**config.mk**
```make
export PLATFORM = asap7
export DESIGN_NAME = dual_issue_scheduler
export DESIGN_NICKNAME = d
export VERILOG_FILES = /design/src/rtl/sched_pkg.sv /design/src/rtl/sched_scoreboard.sv /design/src/rtl/dual_issue_scheduler.sv
export SDC_FILE = /design/constraint.sdc
export NUM_CORES = 1
export LEC_CHECK = 0
export ABC_AREA = 1
export ABC_CLOCK_PERIOD_IN_PS = 430
export BUFFER_PORTS_ARGS = -buffer_cell BUFx2_ASAP7_75t_R
export CAP_MARGIN = 25
export CORE_MARGIN = 1
export CORE_UTILIZATION = 61
export CORNER = BC
export CTS_CLUSTER_SIZE = 12
export DETAILED_ROUTE_END_ITERATION = 16
export PLACE_DENSITY = 0.84
export RECOVER_POWER = 50
export SYNTH_ARGS = -nofsm -noshare
export SYNTH_HDL_FRONTEND = slang
export SYNTH_SLANG_ARGS = --single-unit
export TNS_END_PERCENT = 30
```
**constraint.sdc**
```tcl
# times in ps, capacitances in fF
create_clock -name clk -period 430 [get_ports clk]
set_clock_uncertainty 20 [all_clocks]
set_input_delay 43 -clock clk [delete_from_list [all_inputs] [get_ports clk]]
set_output_delay 43 -clock clk [all_outputs]
set_load 5 [all_outputs]
```
**src/rtl/sched_pkg.sv**
```systemverilog
// Shared types and sizes for the dual-issue scheduler.
//   dec_inst_t    : packed decoded-instruction bundle (DEC_W bits)
//   sched_state_t : occupancy of the held pair {EMPTY, PAIR, SINGLE}
//   NREG / REG_W  : scoreboard depth and register index width
package sched_pkg;

  localparam int unsigned DEC_W = 30;
  localparam int unsigned NREG  = 32;
  localparam int unsigned REG_W = 5;

  typedef struct packed {
    logic             valid;
    logic [REG_W-1:0] rd;
    logic [REG_W-1:0] rs1;
    logic [REG_W-1:0] rs2;
    logic             rs2_en;
    logic [3:0]       alu_opr;
    logic             reg_write_en;
    logic             mem_write_en;
    logic             mem_read_en;
    logic             branch_en;
    logic [2:0]       load_flag;
    logic [1:0]       store_flag;
  } dec_inst_t;

  typedef enum logic [1:0] {
    EMPTY  = 2'd0,
    PAIR   = 2'd1,
    SINGLE = 2'd2
  } sched_state_t;

  // True when the bundle produces an architectural result (x0 writes are void).
  function automatic logic writes_reg(input dec_inst_t i);
    return i.reg_write_en && (i.rd != '0);
  endfunction

  // True when the bundle needs the shared memory port.
  function automatic logic is_mem(input dec_inst_t i);
    return i.mem_read_en || i.mem_write_en;
  endfunction

endpackage

```
**src/rtl/sched_scoreboard.sv**
```systemverilog
// Register busy scoreboard for the dual-issue scheduler.
//   clk, rst_n            : clock, synchronous active-low reset
//   set0_*/set1_*         : mark a destination busy (issue of lane 0 / lane 1)
//   clr0_*/clr1_*         : clear a destination (writeback ports)
//   a_*/b_*               : register indices of held slots A and B
//   a_*_busy_c/b_*_busy_c : combinational busy lookups for those indices
module sched_scoreboard
  import sched_pkg::*;
(
  input  logic             clk,
  input  logic             rst_n,
  input  logic             set0_en,
  input  logic [REG_W-1:0] set0_rd,
  input  logic             set1_en,
  input  logic [REG_W-1:0] set1_rd,
  input  logic             clr0_en,
  input  logic [REG_W-1:0] clr0_rd,
  input  logic             clr1_en,
  input  logic [REG_W-1:0] clr1_rd,
  input  logic [REG_W-1:0] a_rs1,
  input  logic [REG_W-1:0] a_rs2,
  input  logic [REG_W-1:0] a_rd,
  input  logic [REG_W-1:0] b_rs1,
  input  logic [REG_W-1:0] b_rs2,
  input  logic [REG_W-1:0] b_rd,
  output logic             a_rs1_busy_c,
  output logic             a_rs2_busy_c,
  output logic             a_rd_busy_c,
  output logic             b_rs1_busy_c,
  output logic             b_rs2_busy_c,
  output logic             b_rd_busy_c
);

  logic [NREG-1:0] busy_q;
  logic [NREG-1:0] busy_d;
  logic [NREG-1:0] set_mask;
  logic [NREG-1:0] clr_mask;

  // Clears apply first so a same-cycle set of the same register wins; x0 never busy.
  always_comb begin
    set_mask = '0;
    clr_mask = '0;
    if (set0_en) set_mask = set_mask | (NREG'(1) << set0_rd);
    if (set1_en) set_mask = set_mask | (NREG'(1) << set1_rd);
    if (clr0_en) clr_mask = clr_mask | (NREG'(1) << clr0_rd);
    if (clr1_en) clr_mask = clr_mask | (NREG'(1) << clr1_rd);
    busy_d = ((busy_q & ~clr_mask) | set_mask) & ~NREG'(1);
  end

  always_ff @(posedge clk) begin
    if (!rst_n) busy_q <= '0;
    else        busy_q <= busy_d;
  end

  // Lookups see the registered vector only: no writeback bypass.
  assign a_rs1_busy_c = busy_q[a_rs1];
  assign a_rs2_busy_c = busy_q[a_rs2];
  assign a_rd_busy_c  = busy_q[a_rd];
  assign b_rs1_busy_c = busy_q[b_rs1];
  assign b_rs2_busy_c = busy_q[b_rs2];
  assign b_rd_busy_c  = busy_q[b_rd];

endmodule

```
**src/rtl/dual_issue_scheduler.sv**
```systemverilog
// Dual-issue scheduler: holds one decoded pair (slot A older, slot B younger)
// and issues zero, one or both per cycle, splitting the pair when only A can go.
//   clk, rst_n             : clock, synchronous active-low reset
//   in0/in1, in_valid      : incoming pair (in0 older); in_ready accepts it
//   flush                  : drop held instructions, block issue and accept
//   wb0_*/wb1_*            : writeback ports clearing scoreboard bits
//   iss0/iss1, iss*_valid  : issued bundles, lane 0 from A, lane 1 from B
// Optional (macro SCHED_PERF_EN): perf_dual, perf_single, perf_stall
// saturating 32-bit event counters.
module dual_issue_scheduler
  import sched_pkg::*;
(
  input  logic             clk,
  input  logic             rst_n,
  input  logic [DEC_W-1:0] in0,
  input  logic [DEC_W-1:0] in1,
  input  logic             in_valid,
  output logic             in_ready,
  input  logic             flush,
  input  logic             wb0_en,
  input  logic             wb1_en,
  input  logic [REG_W-1:0] wb0_rd,
  input  logic [REG_W-1:0] wb1_rd,
  output logic [DEC_W-1:0] iss0,
  output logic [DEC_W-1:0] iss1,
  output logic             iss0_valid,
  output logic             iss1_valid
`ifdef SCHED_PERF_EN
  ,
  output logic [31:0]      perf_dual,
  output logic [31:0]      perf_single,
  output logic [31:0]      perf_stall
`endif
);

  sched_state_t state_q, state_d;
  dec_inst_t    a_q, a_d, b_q, b_d;
  dec_inst_t    in0_i, in1_i;

  logic a_rs1_busy, a_rs2_busy, a_rd_busy;
  logic b_rs1_busy, b_rs2_busy, b_rd_busy;
  logic a_sb_ok, b_sb_ok, b_raw, b_waw, b_mem;
  logic a_go, b_go, accept;

  assign in0_i = dec_inst_t'(in0);
  assign in1_i = dec_inst_t'(in1);

  sched_scoreboard u_sb (
    .clk          (clk),
    .rst_n        (rst_n),
    .set0_en      (a_go && writes_reg(a_q)),
    .set0_rd      (a_q.rd),
    .set1_en      (b_go && writes_reg(b_q)),
    .set1_rd      (b_q.rd),
    .clr0_en      (wb0_en),
    .clr0_rd      (wb0_rd),
    .clr1_en      (wb1_en),
    .clr1_rd      (wb1_rd),
    .a_rs1        (a_q.rs1),
    .a_rs2        (a_q.rs2),
    .a_rd         (a_q.rd),
    .b_rs1        (b_q.rs1),
    .b_rs2        (b_q.rs2),
    .b_rd         (b_q.rd),
    .a_rs1_busy_c (a_rs1_busy),
    .a_rs2_busy_c (a_rs2_busy),
    .a_rd_busy_c  (a_rd_busy),
    .b_rs1_busy_c (b_rs1_busy),
    .b_rs2_busy_c (b_rs2_busy),
    .b_rd_busy_c  (b_rd_busy)
  );

  // Scoreboard readiness of each slot: sources plus WAW on its own destination.
  assign a_sb_ok = !a_rs1_busy && !(a_q.rs2_en && a_rs2_busy) && !(writes_reg(a_q) && a_rd_busy);
  assign b_sb_ok = !b_rs1_busy && !(b_q.rs2_en && b_rs2_busy) && !(writes_reg(b_q) && b_rd_busy);

  // Intra-pair hazards that force B to wait behind A.
  assign b_raw = writes_reg(a_q) && ((a_q.rd == b_q.rs1) || (b_q.rs2_en && (a_q.rd == b_q.rs2)));
  assign b_waw = writes_reg(a_q) && writes_reg(b_q) && (a_q.rd == b_q.rd);
  assign b_mem = is_mem(a_q) && is_mem(b_q);

  assign a_go = rst_n && !flush && (state_q != EMPTY) && a_sb_ok;
  assign b_go = a_go && (state_q == PAIR) && b_sb_ok && !b_raw && !b_waw && !b_mem && !a_q.branch_en;

  assign in_ready = rst_n && !flush &&
                    ((state_q == EMPTY) || (a_go && ((state_q == SINGLE) || b_go)));
  assign accept   = in_valid && in_ready;

  assign iss0_valid = a_go;
  assign iss1_valid = b_go;
  assign iss0       = a_go ? a_q : '0;
  assign iss1       = b_go ? b_q : '0;

  // Next-state: flush, then new pair, then split/drain of the held pair.
  always_comb begin
    state_d = state_q;
    a_d     = a_q;
    b_d     = b_q;
    if (flush) begin
      state_d = EMPTY;
    end else if (accept) begin
      if (in0_i.valid) begin
        a_d     = in0_i;
        b_d     = in1_i;
        state_d = in1_i.valid ? PAIR : SINGLE;
      end else if (in1_i.valid) begin
        a_d     = in1_i;
        state_d = SINGLE;
      end else begin
        state_d = EMPTY;
      end
    end else if (a_go) begin
      if ((state_q == PAIR) && !b_go) begin
        a_d     = b_q;
        state_d = SINGLE;
      end else begin
        state_d = EMPTY;
      end
    end
  end

  always_ff @(posedge clk) begin
    if (!rst_n) begin
      state_q <= EMPTY;
      a_q     <= '0;
      b_q     <= '0;
    end else begin
      state_q <= state_d;
      a_q     <= a_d;
      b_q     <= b_d;
    end
  end

`ifdef SCHED_PERF_EN
  // Saturating issue/stall event counters.
  always_ff @(posedge clk) begin
    if (!rst_n) begin
      perf_dual   <= '0;
      perf_single <= '0;
      perf_stall  <= '0;
    end else begin
      if (a_go && b_go && (perf_dual != '1))
        perf_dual <= perf_dual + 32'd1;
      if (a_go && !b_go && (perf_single != '1))
        perf_single <= perf_single + 32'd1;
      if ((state_q != EMPTY) && !a_go && !flush && (perf_stall != '1))
        perf_stall <= perf_stall + 32'd1;
    end
  end
`endif

endmodule

```
; Yosys cells after proc, flatten, opt, wreduce, memory -nomap -nowiden
; Cells that the tools add are included.
[totals]
ff_bits = 94
input_bits = 76
output_inout_bits = 63
elab_cells = 135
[classes]
n_lt_le_gt_ge = 6
eq_ne = 6
n_shift = 4
n_mux = 29
bitwise_logic = 7
reduce_logical = 56
[op_table]
columns = cell, count
row1 = $mux W30, 7
row2 = $mux W32, 4
row3 = $shl A1 B5 Y32 const A, 4
row4 = $or A32 B32 Y32, 3
row5 = $lt A5 B6 Y1 const B, 6
row6 = $and A32 B32 Y32, 1
row7 = $not A32 Y32, 1
row8 = $bmux W1 S5, 6
row9 = $logic_and A1 B1 Y1, 30
row10 = $eq A5 B5 Y1, 3
row11 = $logic_not A1 Y1, 12
row12 = $mux W2, 6
row13 = $reduce_bool A5 Y1, 2
row14 = $mux W1, 6
row15 = $reduce_bool A2 Y1, 3
row16 = $logic_or A1 B1 Y1, 5
row17 = $reduce_and A4 Y1, 1
row18 = $ne A3 B3 Y1 const B, 1
row19 = $reduce_and A3 Y1, 1
row20 = $eq A2 B1 Y1 const B, 1
row21 = $eq A2 B2 Y1 const B, 1
row22 = $logic_not A2 Y1, 1
row23 = $not A1 Y1, 2
row24 = $reduce_or A2 Y1, 1

; Longest topological paths before layout
; Gate-level depths: netlist of run 1.
[logic_depth]
depth_word = 20
ltp_mapped = 19
mapped_depth_nobuf = 17

; Cells and area by module
; A second synthesis of run 1 with hierarchy kept.
[hier_totals]
hier_cells = 1353
area_unflattened_um2 = 143.759
[by_module_without_submodules]
columns = mod, instances, cells_each, area_each_um2, seq_area_each_um2
row1 = sched_scoreboard, 1, 725, 76.545, 9.040
row2 = dual_issue_scheduler, 1, 628, 67.214, 18.079

; Worst setup path after synthesis of run 1
; No wires, ideal clock.
[synth_timing]
path_kind = register to output
from = register a_q[14] (netlist bit)
to = output port iss1[19]
arrival_time_ps = 277.0
required_ps = 367.0
slack_ps = 90.0
path_stages_with_launch = 14
path_buffers = 5
cell_sequence = DFFHQNx1 -> BUFx6f -> BUFx4f -> BUFx6f -> NAND2x1 -> AOI21x1 -> OAI21x1 -> AOI21x1 -> OAI21x1 -> AOI21x1 -> NOR3x1 -> BUFx2 -> BUFx2 -> AND3x1
[synth_between]
elab_chain_len = 14
[synth_rtl]
columns = item, line
row1 = from (decl), dual_issue_scheduler.sv:37  ; dec_inst_t a_q, a_d, b_q, b_d;
row2 = from (signal assigned), dual_issue_scheduler.sv:125  ; a_q <= '0;
row3 = from (signal assigned), dual_issue_scheduler.sv:129  ; a_q <= a_d;
row4 = $bmux W1 S5, sched_scoreboard.sv:57  ; assign a_rs2_busy_c = busy_q[a_rs2];
row5 = $mux W1 (not written as such), sched_scoreboard.sv:57
row6 = $logic_and A1 B1 Y1, dual_issue_scheduler.sv:74  ; assign a_sb_ok = !a_rs1_busy && !(a_q.rs2_en && a_rs2_busy) && !(writes_reg(a_q) && a_rd_busy);
row7 = $logic_not A1 Y1, dual_issue_scheduler.sv:74
row8 = $logic_and A1 B1 Y1 (2 in series), dual_issue_scheduler.sv:74
row9 = $logic_and A1 B1 Y1, dual_issue_scheduler.sv:82  ; assign a_go = rst_n && !flush && (state_q != EMPTY) && a_sb_ok;
row10 = named net iss0_valid, dual_issue_scheduler.sv:26  ; output logic iss0_valid,
row11 = $logic_and A1 B1 Y1 (6 in series), dual_issue_scheduler.sv:83  ; assign b_go = a_go && (state_q == PAIR) && b_sb_ok && !b_raw && !b_waw && !b_mem && !a_q.branch_en;
row12 = $mux W30, dual_issue_scheduler.sv:92  ; assign iss1 = b_go ? b_q : '0;
row13 = to (decl), dual_issue_scheduler.sv:25  ; output logic [DEC_W-1:0] iss1,
; The timed path passes the listed nets, and every way through them passes these cells. The select of a mux whose other input is x is not followed.

; Worst setup path after layout of run 1
[layout_timing]
from = register a_q[24] (netlist bit)
to = register state_q[1]
[layout_between]
elab_chain_len = 18
elab_cells_between_ends = 35
cone_classes = eq/ne: 3 / mux: 5 / reduce/logical: 27
[layout_rtl]
columns = item, line
row1 = $bmux W1 S5 or $reduce_bool A5 Y1 (tied branches), "sched_scoreboard.sv:58, sched_pkg.sv:34"
row2 = $mux W1 (not written as such) or $logic_and A1 B1 Y1 (tied branches), "sched_scoreboard.sv:58, sched_pkg.sv:34"
row3 = $logic_and A1 B1 Y1, dual_issue_scheduler.sv:74
row4 = $logic_not A1 Y1, dual_issue_scheduler.sv:74
row5 = $logic_and A1 B1 Y1, dual_issue_scheduler.sv:74
row6 = $logic_and A1 B1 Y1, dual_issue_scheduler.sv:82
row7 = $logic_and A1 B1 Y1 (6 in series), dual_issue_scheduler.sv:83
row8 = $logic_or A1 B1 Y1, dual_issue_scheduler.sv:86  ; ((state_q == EMPTY) || (a_go && ((state_q == SINGLE) || b_go)));
row9 = $logic_and A1 B1 Y1, dual_issue_scheduler.sv:86
row10 = $logic_or A1 B1 Y1, dual_issue_scheduler.sv:86
row11 = $logic_and A1 B1 Y1, dual_issue_scheduler.sv:85  ; assign in_ready = rst_n && !flush &&
row12 = $logic_and A1 B1 Y1, dual_issue_scheduler.sv:87  ; assign accept = in_valid && in_ready;
row13 = $mux W2 or $reduce_bool A2 Y1 (tied branches), -
row14 = to (signal assigned), dual_issue_scheduler.sv:128  ; state_q <= state_d;
row15 = to (decl), dual_issue_scheduler.sv:36  ; sched_state_t state_q, state_d;
; Parallel ways exist; a longest one is shown, timed or not. The select of a mux whose other input is x is not followed.
; A chain may end at the register's enable or synchronous reset.

==> results.toml, run 1 <==
[outcome]
status = "finished clean"

[layout]
nets = 1849
num_antenna_cells = 0
syn_to_final_growth_pct = 8.00
nFillCells = 1429
drive_gt1_frac = 0.276
fin_util = 0.671

[clock_tree]
cts.clk_slew.worst_paths_ps = 26
tritoncts = "done"
htree_levels = 3
clk_latency_ps = 54
cts.path.max_buffers = 2
numClockSinks = 93
cts_made_buffers = 9
cts-root-buf = "BUFx4"

[power_and_ir_drop]
internal_power_mw = 0.529
p_sw_frac = 0.364
power.share.sequential = 0.419
p_total_mw = 0.832
clockPowerShare = 0.284
powerDensity_nw_per_um2 = 4370
leakage_nw = 127
pwr-share-comb = 0.298
p_switching_mw = 0.303
ir_drop_mv = 2.01

[sta]
period_share = 0.989
max_freq_mhz = 2350
hold_violations = 0
fin_crit_ps = 425
setup_viol = 0
tightest_slew_ps = 187
relSlewSlack = 0.415
final_max_slew_viol_count = 0

[route]
routed-wl-m4_um = 758
drt-initial-drc-count = 301
antenna_left = 0
drc = 0
num_vias = 15533
m2Wirelength_um = 1470
wl_m3_um = 2520
wl_um = 5020
first_pass_iters = 5
wl_per_cell_um = 2.64
via_per_inst = 8.17

[logic_synthesis]
synth_top_cell_by_area = "DFFHQNx1"
synth.area.top_cells = "DFFHQNx1 15%, OAI21x1 13%, AOI21x1 12%"
synth_top_area_share = 0.154
syn_nets = 1722
ys.warnings.count = 1
yosysSeqAreaShare = 0.154
synth_most_common_cell = "OAI21x1"
synthTopCellsByCount = "203 x OAI21x1, 194 x NOR2x1, 188 x INVx1, 175 x NAND2x1, 174 x AOI21x1"
syn_area_per_cell_um2 = 0.107
synthFlopType = "DFFHQNx1"
synthArstFlopShare = 0
netlist_instances = 1646
netlist_area_um2 = 176
synth.ff_latch_count = 93
synth_cell_types = 36

[die]
start_util = 0.621
placeableCoreArea_um2 = 284
rows = 62
ios = 139
die_x_um = 19.0
die_area_um2 = 361
die_y_um = 19.0

[global_route]
track_usage = 0.164
grt_max_degree = 89
grt_overflow = 0
grt_pass1_vias = 14008
grt_pass1_wl_um = 7470

[placement]
io_buffers = 138
place_congestion = 0.685
dp_hpwl_um = 3680

[worst_setup_path]
path_max_fanout = 31
worstPathRequired_ps = 452
crit_arrival_ps = 448
worst-setup-path-type = "flop to flop"
setup.worst_path.end_class = "flop"
critPathLaunchType = "flop"

[flow_run]
maxCapViolations = 0

[hold_path]
min_path_type = "input port to flop"
layout make-up:
cell class,count,area [um^2],area share
clock buffer,11,1.59,0.00835
tap,124,3.62,0.0190
sequential,93,27.2,0.143
inverter,202,9.21,0.0484
multi-input combinational,1193,127,0.665
timing repair buffer,274,21.5,0.113
clock inverter,4,0.656,0.00345
power by group through the flow:
stage / Clock (mW) / Sequential (mW) / Combinational [mW]
after floorplan: 0 / 0.353 / 0.210
after global placement: 0 / 0.361 / 0.227
after detailed placement: 0 / 0.361 / 0.230
after CTS: 0.234 / 0.348 / 0.242
after global routing: 0.242 / 0.349 / 0.254
final: 0.236 / 0.348 / 0.248
worst max-delay path: stages (launching register included):
cell and delay, ps:
DFFHQNx2 52, BUFx3 19, INVx4 16, NOR2x1 16, OAI21x1 12, AOI21x1 14, OAI21x1 9, AOI21x1 11
OAI21x1 22, NAND3x2 31, BUFx2 20, BUFx2 14, OAI21x1 11, NAND3x2 17, BUFx3 46, INVx1 23
NAND2x1 24, NAND2x1 11, AOI21x1 11
metal layers:
metal / track usage / vias to the layer above / part of all wire
M6: 0.000345 / 0 / 0
M2: 0.348 / 8080 / 0.29
M1: - / 5648 / -
M4: 0.0471 / 250 / 0.15
M5: 0.0573 / 2 / 0.052
M3: 0.345 / 1553 / 0.50
M7: 0 / - / 0
flip-flops by register name, summed over array words and instances, names as in the netlist:
name / count
u_sb.busy_q: 31
state_q: 2
b_q: 30
a_q: 30
path summary, 6_finish.rpt:
path / end / cells past startpoint / slack (ps) / startpoint
min reg2reg: a_q[29] / 1 / 19 / a_q[29]
min: b_q[4] / 5 / 4 / in1[4]
max: state_q[1] / 18 / 5 / a_q[24]
max reg2reg: state_q[1] / 18 / 5 / a_q[24]
cell families after synthesis:
group                     share of synthesized area
buffers and inverters                         0.131
and+or+nand+nor                               0.386
AOI/OAI and AO/OA                             0.316
xor gates and xnor gates                     0.0136
DFF                                           0.154
what timing repair did:
item / CTS / global route
endpoints found under the setup margin: 5 / 33
pin swaps: 0 / 2
setup buffers: 0 / 13
hold buffers: 60 / 0
cloned: 0 / 1
gates resized for setup: 6 / 26
endpoints found under the hold margin: 32 / 0
cells in the final DEF (no fill, tap or decap), drive strengths merged, types with 2 or more instances in the layout:
cell and instances:
AND4 5, AOI211 4, OR5 33, NOR3 5, OR4 5, XNOR2 9
OAI21 203, INV 205, NAND2 175, AO21 53, BUF 285, NAND3 38
DFFHQN 93, OA21 29, OA211 9, AOI221 2, AOI22 4, XOR2 6
AND3 113, AOI21 174, NOR2 253, OR3 3, AO32 12, AND2 56
metrics by stage:
stage | setup slack [ps] | TNS, ps | hold slack, ps | instance area [um^2] | cells
after floorplan | 90.0 | 0 | 16.5 | 176 | 1646
after global placement | 34.0 | 0 | 17.3 | 182 | 1812
after detailed placement | 30.1 | 0 | 18.0 | 182 | 1812
after CTS | -7.68 | -19.8 | 1.88 | 189 | 1887
after global routing | -0.658 | -0.658 | 2.97 | 190 | 1901
final | 4.56 | 0 | 4.09 | 190 | 1901
Note: power is estimated with default switching activity, not from simulation.
==> inputs of run 2 (changes only) <==
Settings changed: ABC_CLOCK_PERIOD_IN_PS 430 to 385, CAP_MARGIN 25 to not set, CORE_UTILIZATION 61 to 55, PLACE_DENSITY 0.84 to 0.8.
Clock period 430 ps to 385 ps, I/O delays scaled along.
==> results.toml, run 2 (same netlist as run 1, synthesis figures left out) <==
[sta]
max_freq_mhz = 2570
tightest_slew_ps = 200
period_share = 1.01
worst_slack_ps = -3.44
relSlewSlack = 0.376
fin_tns_setup_ps = -14.1
hold_slack_ps = 2.48
final_max_slew_viol_count = 0
hold_violations = 0
fin_crit_ps = 388
setup_viol = 9
rsz0062_at_grt = "yes"

[die]
die_y_um = 19.9
placeableCoreArea_um2 = 319
ios = 139
rows = 66
die_area_um2 = 396
start_util = 0.553
die_x_um = 19.9

[route]
via_per_inst = 7.99
drt-initial-drc-count = 411
num_vias = 15770
wl_m3_um = 2550
routed-wl-m4_um = 835
drc = 0
wl_um = 5090
m2Wirelength_um = 1490
wl_per_cell_um = 2.58
first_pass_iters = 4
antenna_left = 0

[global_route]
grt_max_degree = 89
grt_pass1_vias = 14138
grt_pass1_wl_um = 7490
grt_overflow = 0
track_usage = 0.152

[clock_tree]
numClockSinks = 93
cts.path.max_buffers = 2
cts_made_buffers = 9
cts.clk_slew.worst_paths_ps = 25
cts-root-buf = "BUFx4"
clk_latency_ps = 53
tritoncts = "done"
htree_levels = 3

[layout]
largest_register = "u_sb.busy_q"
final_common_cell = "OAI21x1"
final_cells = 1973
drive_gt1_frac = 0.308
syn_to_final_growth_pct = 13.0
nets = 1912
most-common-layout-cells = "203 x OAI21x1, 197 x BUFx2, 184 x NOR2x1"
num_antenna_cells = 0
largest_registers = "u_sb.busy_q (31), a_q (30), b_q (30)"
largest_reg_flops = 31

[flow_run]
maxCapViolations = 0

[worst_setup_path]
path_max_fanout = 7
crit_arrival_ps = 330
endpoint = "iss1[2]"
crit_start = "a_q[24]"
critPathLaunchType = "flop"
setup.worst_path.end_class = "primary output"
reg2reg_depth = 17
r2r_slack_ps = 3
timing.rr.end = "b_q[9]"
worst-setup-path-type = "flop to primary output"
worstPathRequired_ps = 327
r2r-start = "a_q[14]"

[outcome]
violations = "negative setup slack"
status = "finished, violations left"

[placement]
dp_hpwl_um = 3660
dp_cells = 1839
io_buffers = 138
place_congestion = 0.671

[power_and_ir_drop]
ir_drop_mv = 2.51
leakage_nw = 139
powerDensity_nw_per_um2 = 4600

[hold_path]
min_path_type = "input port to flop"
## run 2: cell types whose count changed in the layout (fill, tap and decap cells not counted), moves of 3 or more
cell	delta
NOR2x1	-6
NOR2x2	+6
BUFx12f	+6
BUFx2	-15
BUFx3	+49
DFFHQNx1	-3
DFFHQNx2	+3
BUFx6f	+17
BUFx4f	+5
## run 2: worst min-delay path by stage
stage,startpoint,to,depth (start not counted)
after floorplan,a_q[29],a_q[29],1
after CTS,in1[20],b_q[20],5
after detailed placement,a_q[29],a_q[29],1
after global routing,in1[13],b_q[13],5
final,in1[13],b_q[13],5
after global placement,a_q[29],a_q[29],1
## run 2: power by group
| part | total [mW] | internal [mW] | switching, mW | leakage [nW] |
|---|---|---|---|---|
| logic | 0.298 | 0.114 | 0.184 | 122 |
| clock network | 0.230 | 0.0763 | 0.154 | 1.29 |
| registers | 0.387 | 0.375 | 0.0124 | 15.7 |
| total | 0.916 | 0.565 | 0.351 | 139 |
## run 2: worst max-delay path, stage by stage, from the launching register on
cell and delay, ps:
DFFHQNx2 55, BUFx12f 19, BUFx12f 17, NOR2x1 11
INVx1 12, AOI21x1 9, OAI21x1 13, AOI21x1 10
OAI21x1 13, AOI21x1 17, NOR3x2 22, BUFx10 23
AND3x1 21, BUFx2 21
## run 2: area by class of cell
class                      instances  area (um^2)
clock buffer                      10         1.04
fill                            1521          119
timing repair inverter             1       0.0875
inverter                         202         9.37
sequential                        93         27.3
clock inverter                     6         1.05
timing repair buffer             337         29.6
multi-input combinational       1192          127
tap                              132         3.85
## run 2: per-stage QoR
stage / instance area (um^2) / util / setup slack (ps) / power (mW)
floorplan: 176 / - / 49.5 / 0.629
global placement: 184 / 0.579 / 15.0 / 0.660
detailed placement: 184 / 0.579 / 14.8 / 0.662
CTS: 195 / 0.614 / -4.94 / 0.900
global route: 199 / 0.625 / -14.2 / 0.932
finish: 199 / 0.625 / -3.44 / 0.916
## run 2: layer usage
metal / up-vias / part of all wire / track usage
M3: 1638 / 0.50 / 0.315
M2: 8132 / 0.29 / 0.327
M5: 8 / 0.038 / 0.0439
M1: 5772 / - / -
M4: 218 / 0.16 / 0.0474
M7: - / 0.00098 / 0.00159
M6: 2 / 0.0012 / 0.000974
## run 2: what timing repair did
item / in CTS / in global routing
cloned: 3 / 5
hold buffers: 80 / 0
setup buffers: 14 / 17
pin swaps: 3 / 24
gates resized for setup: 52 / 52
hold endpoints to repair: 34 / 0
setup endpoints to repair: 51 / 72
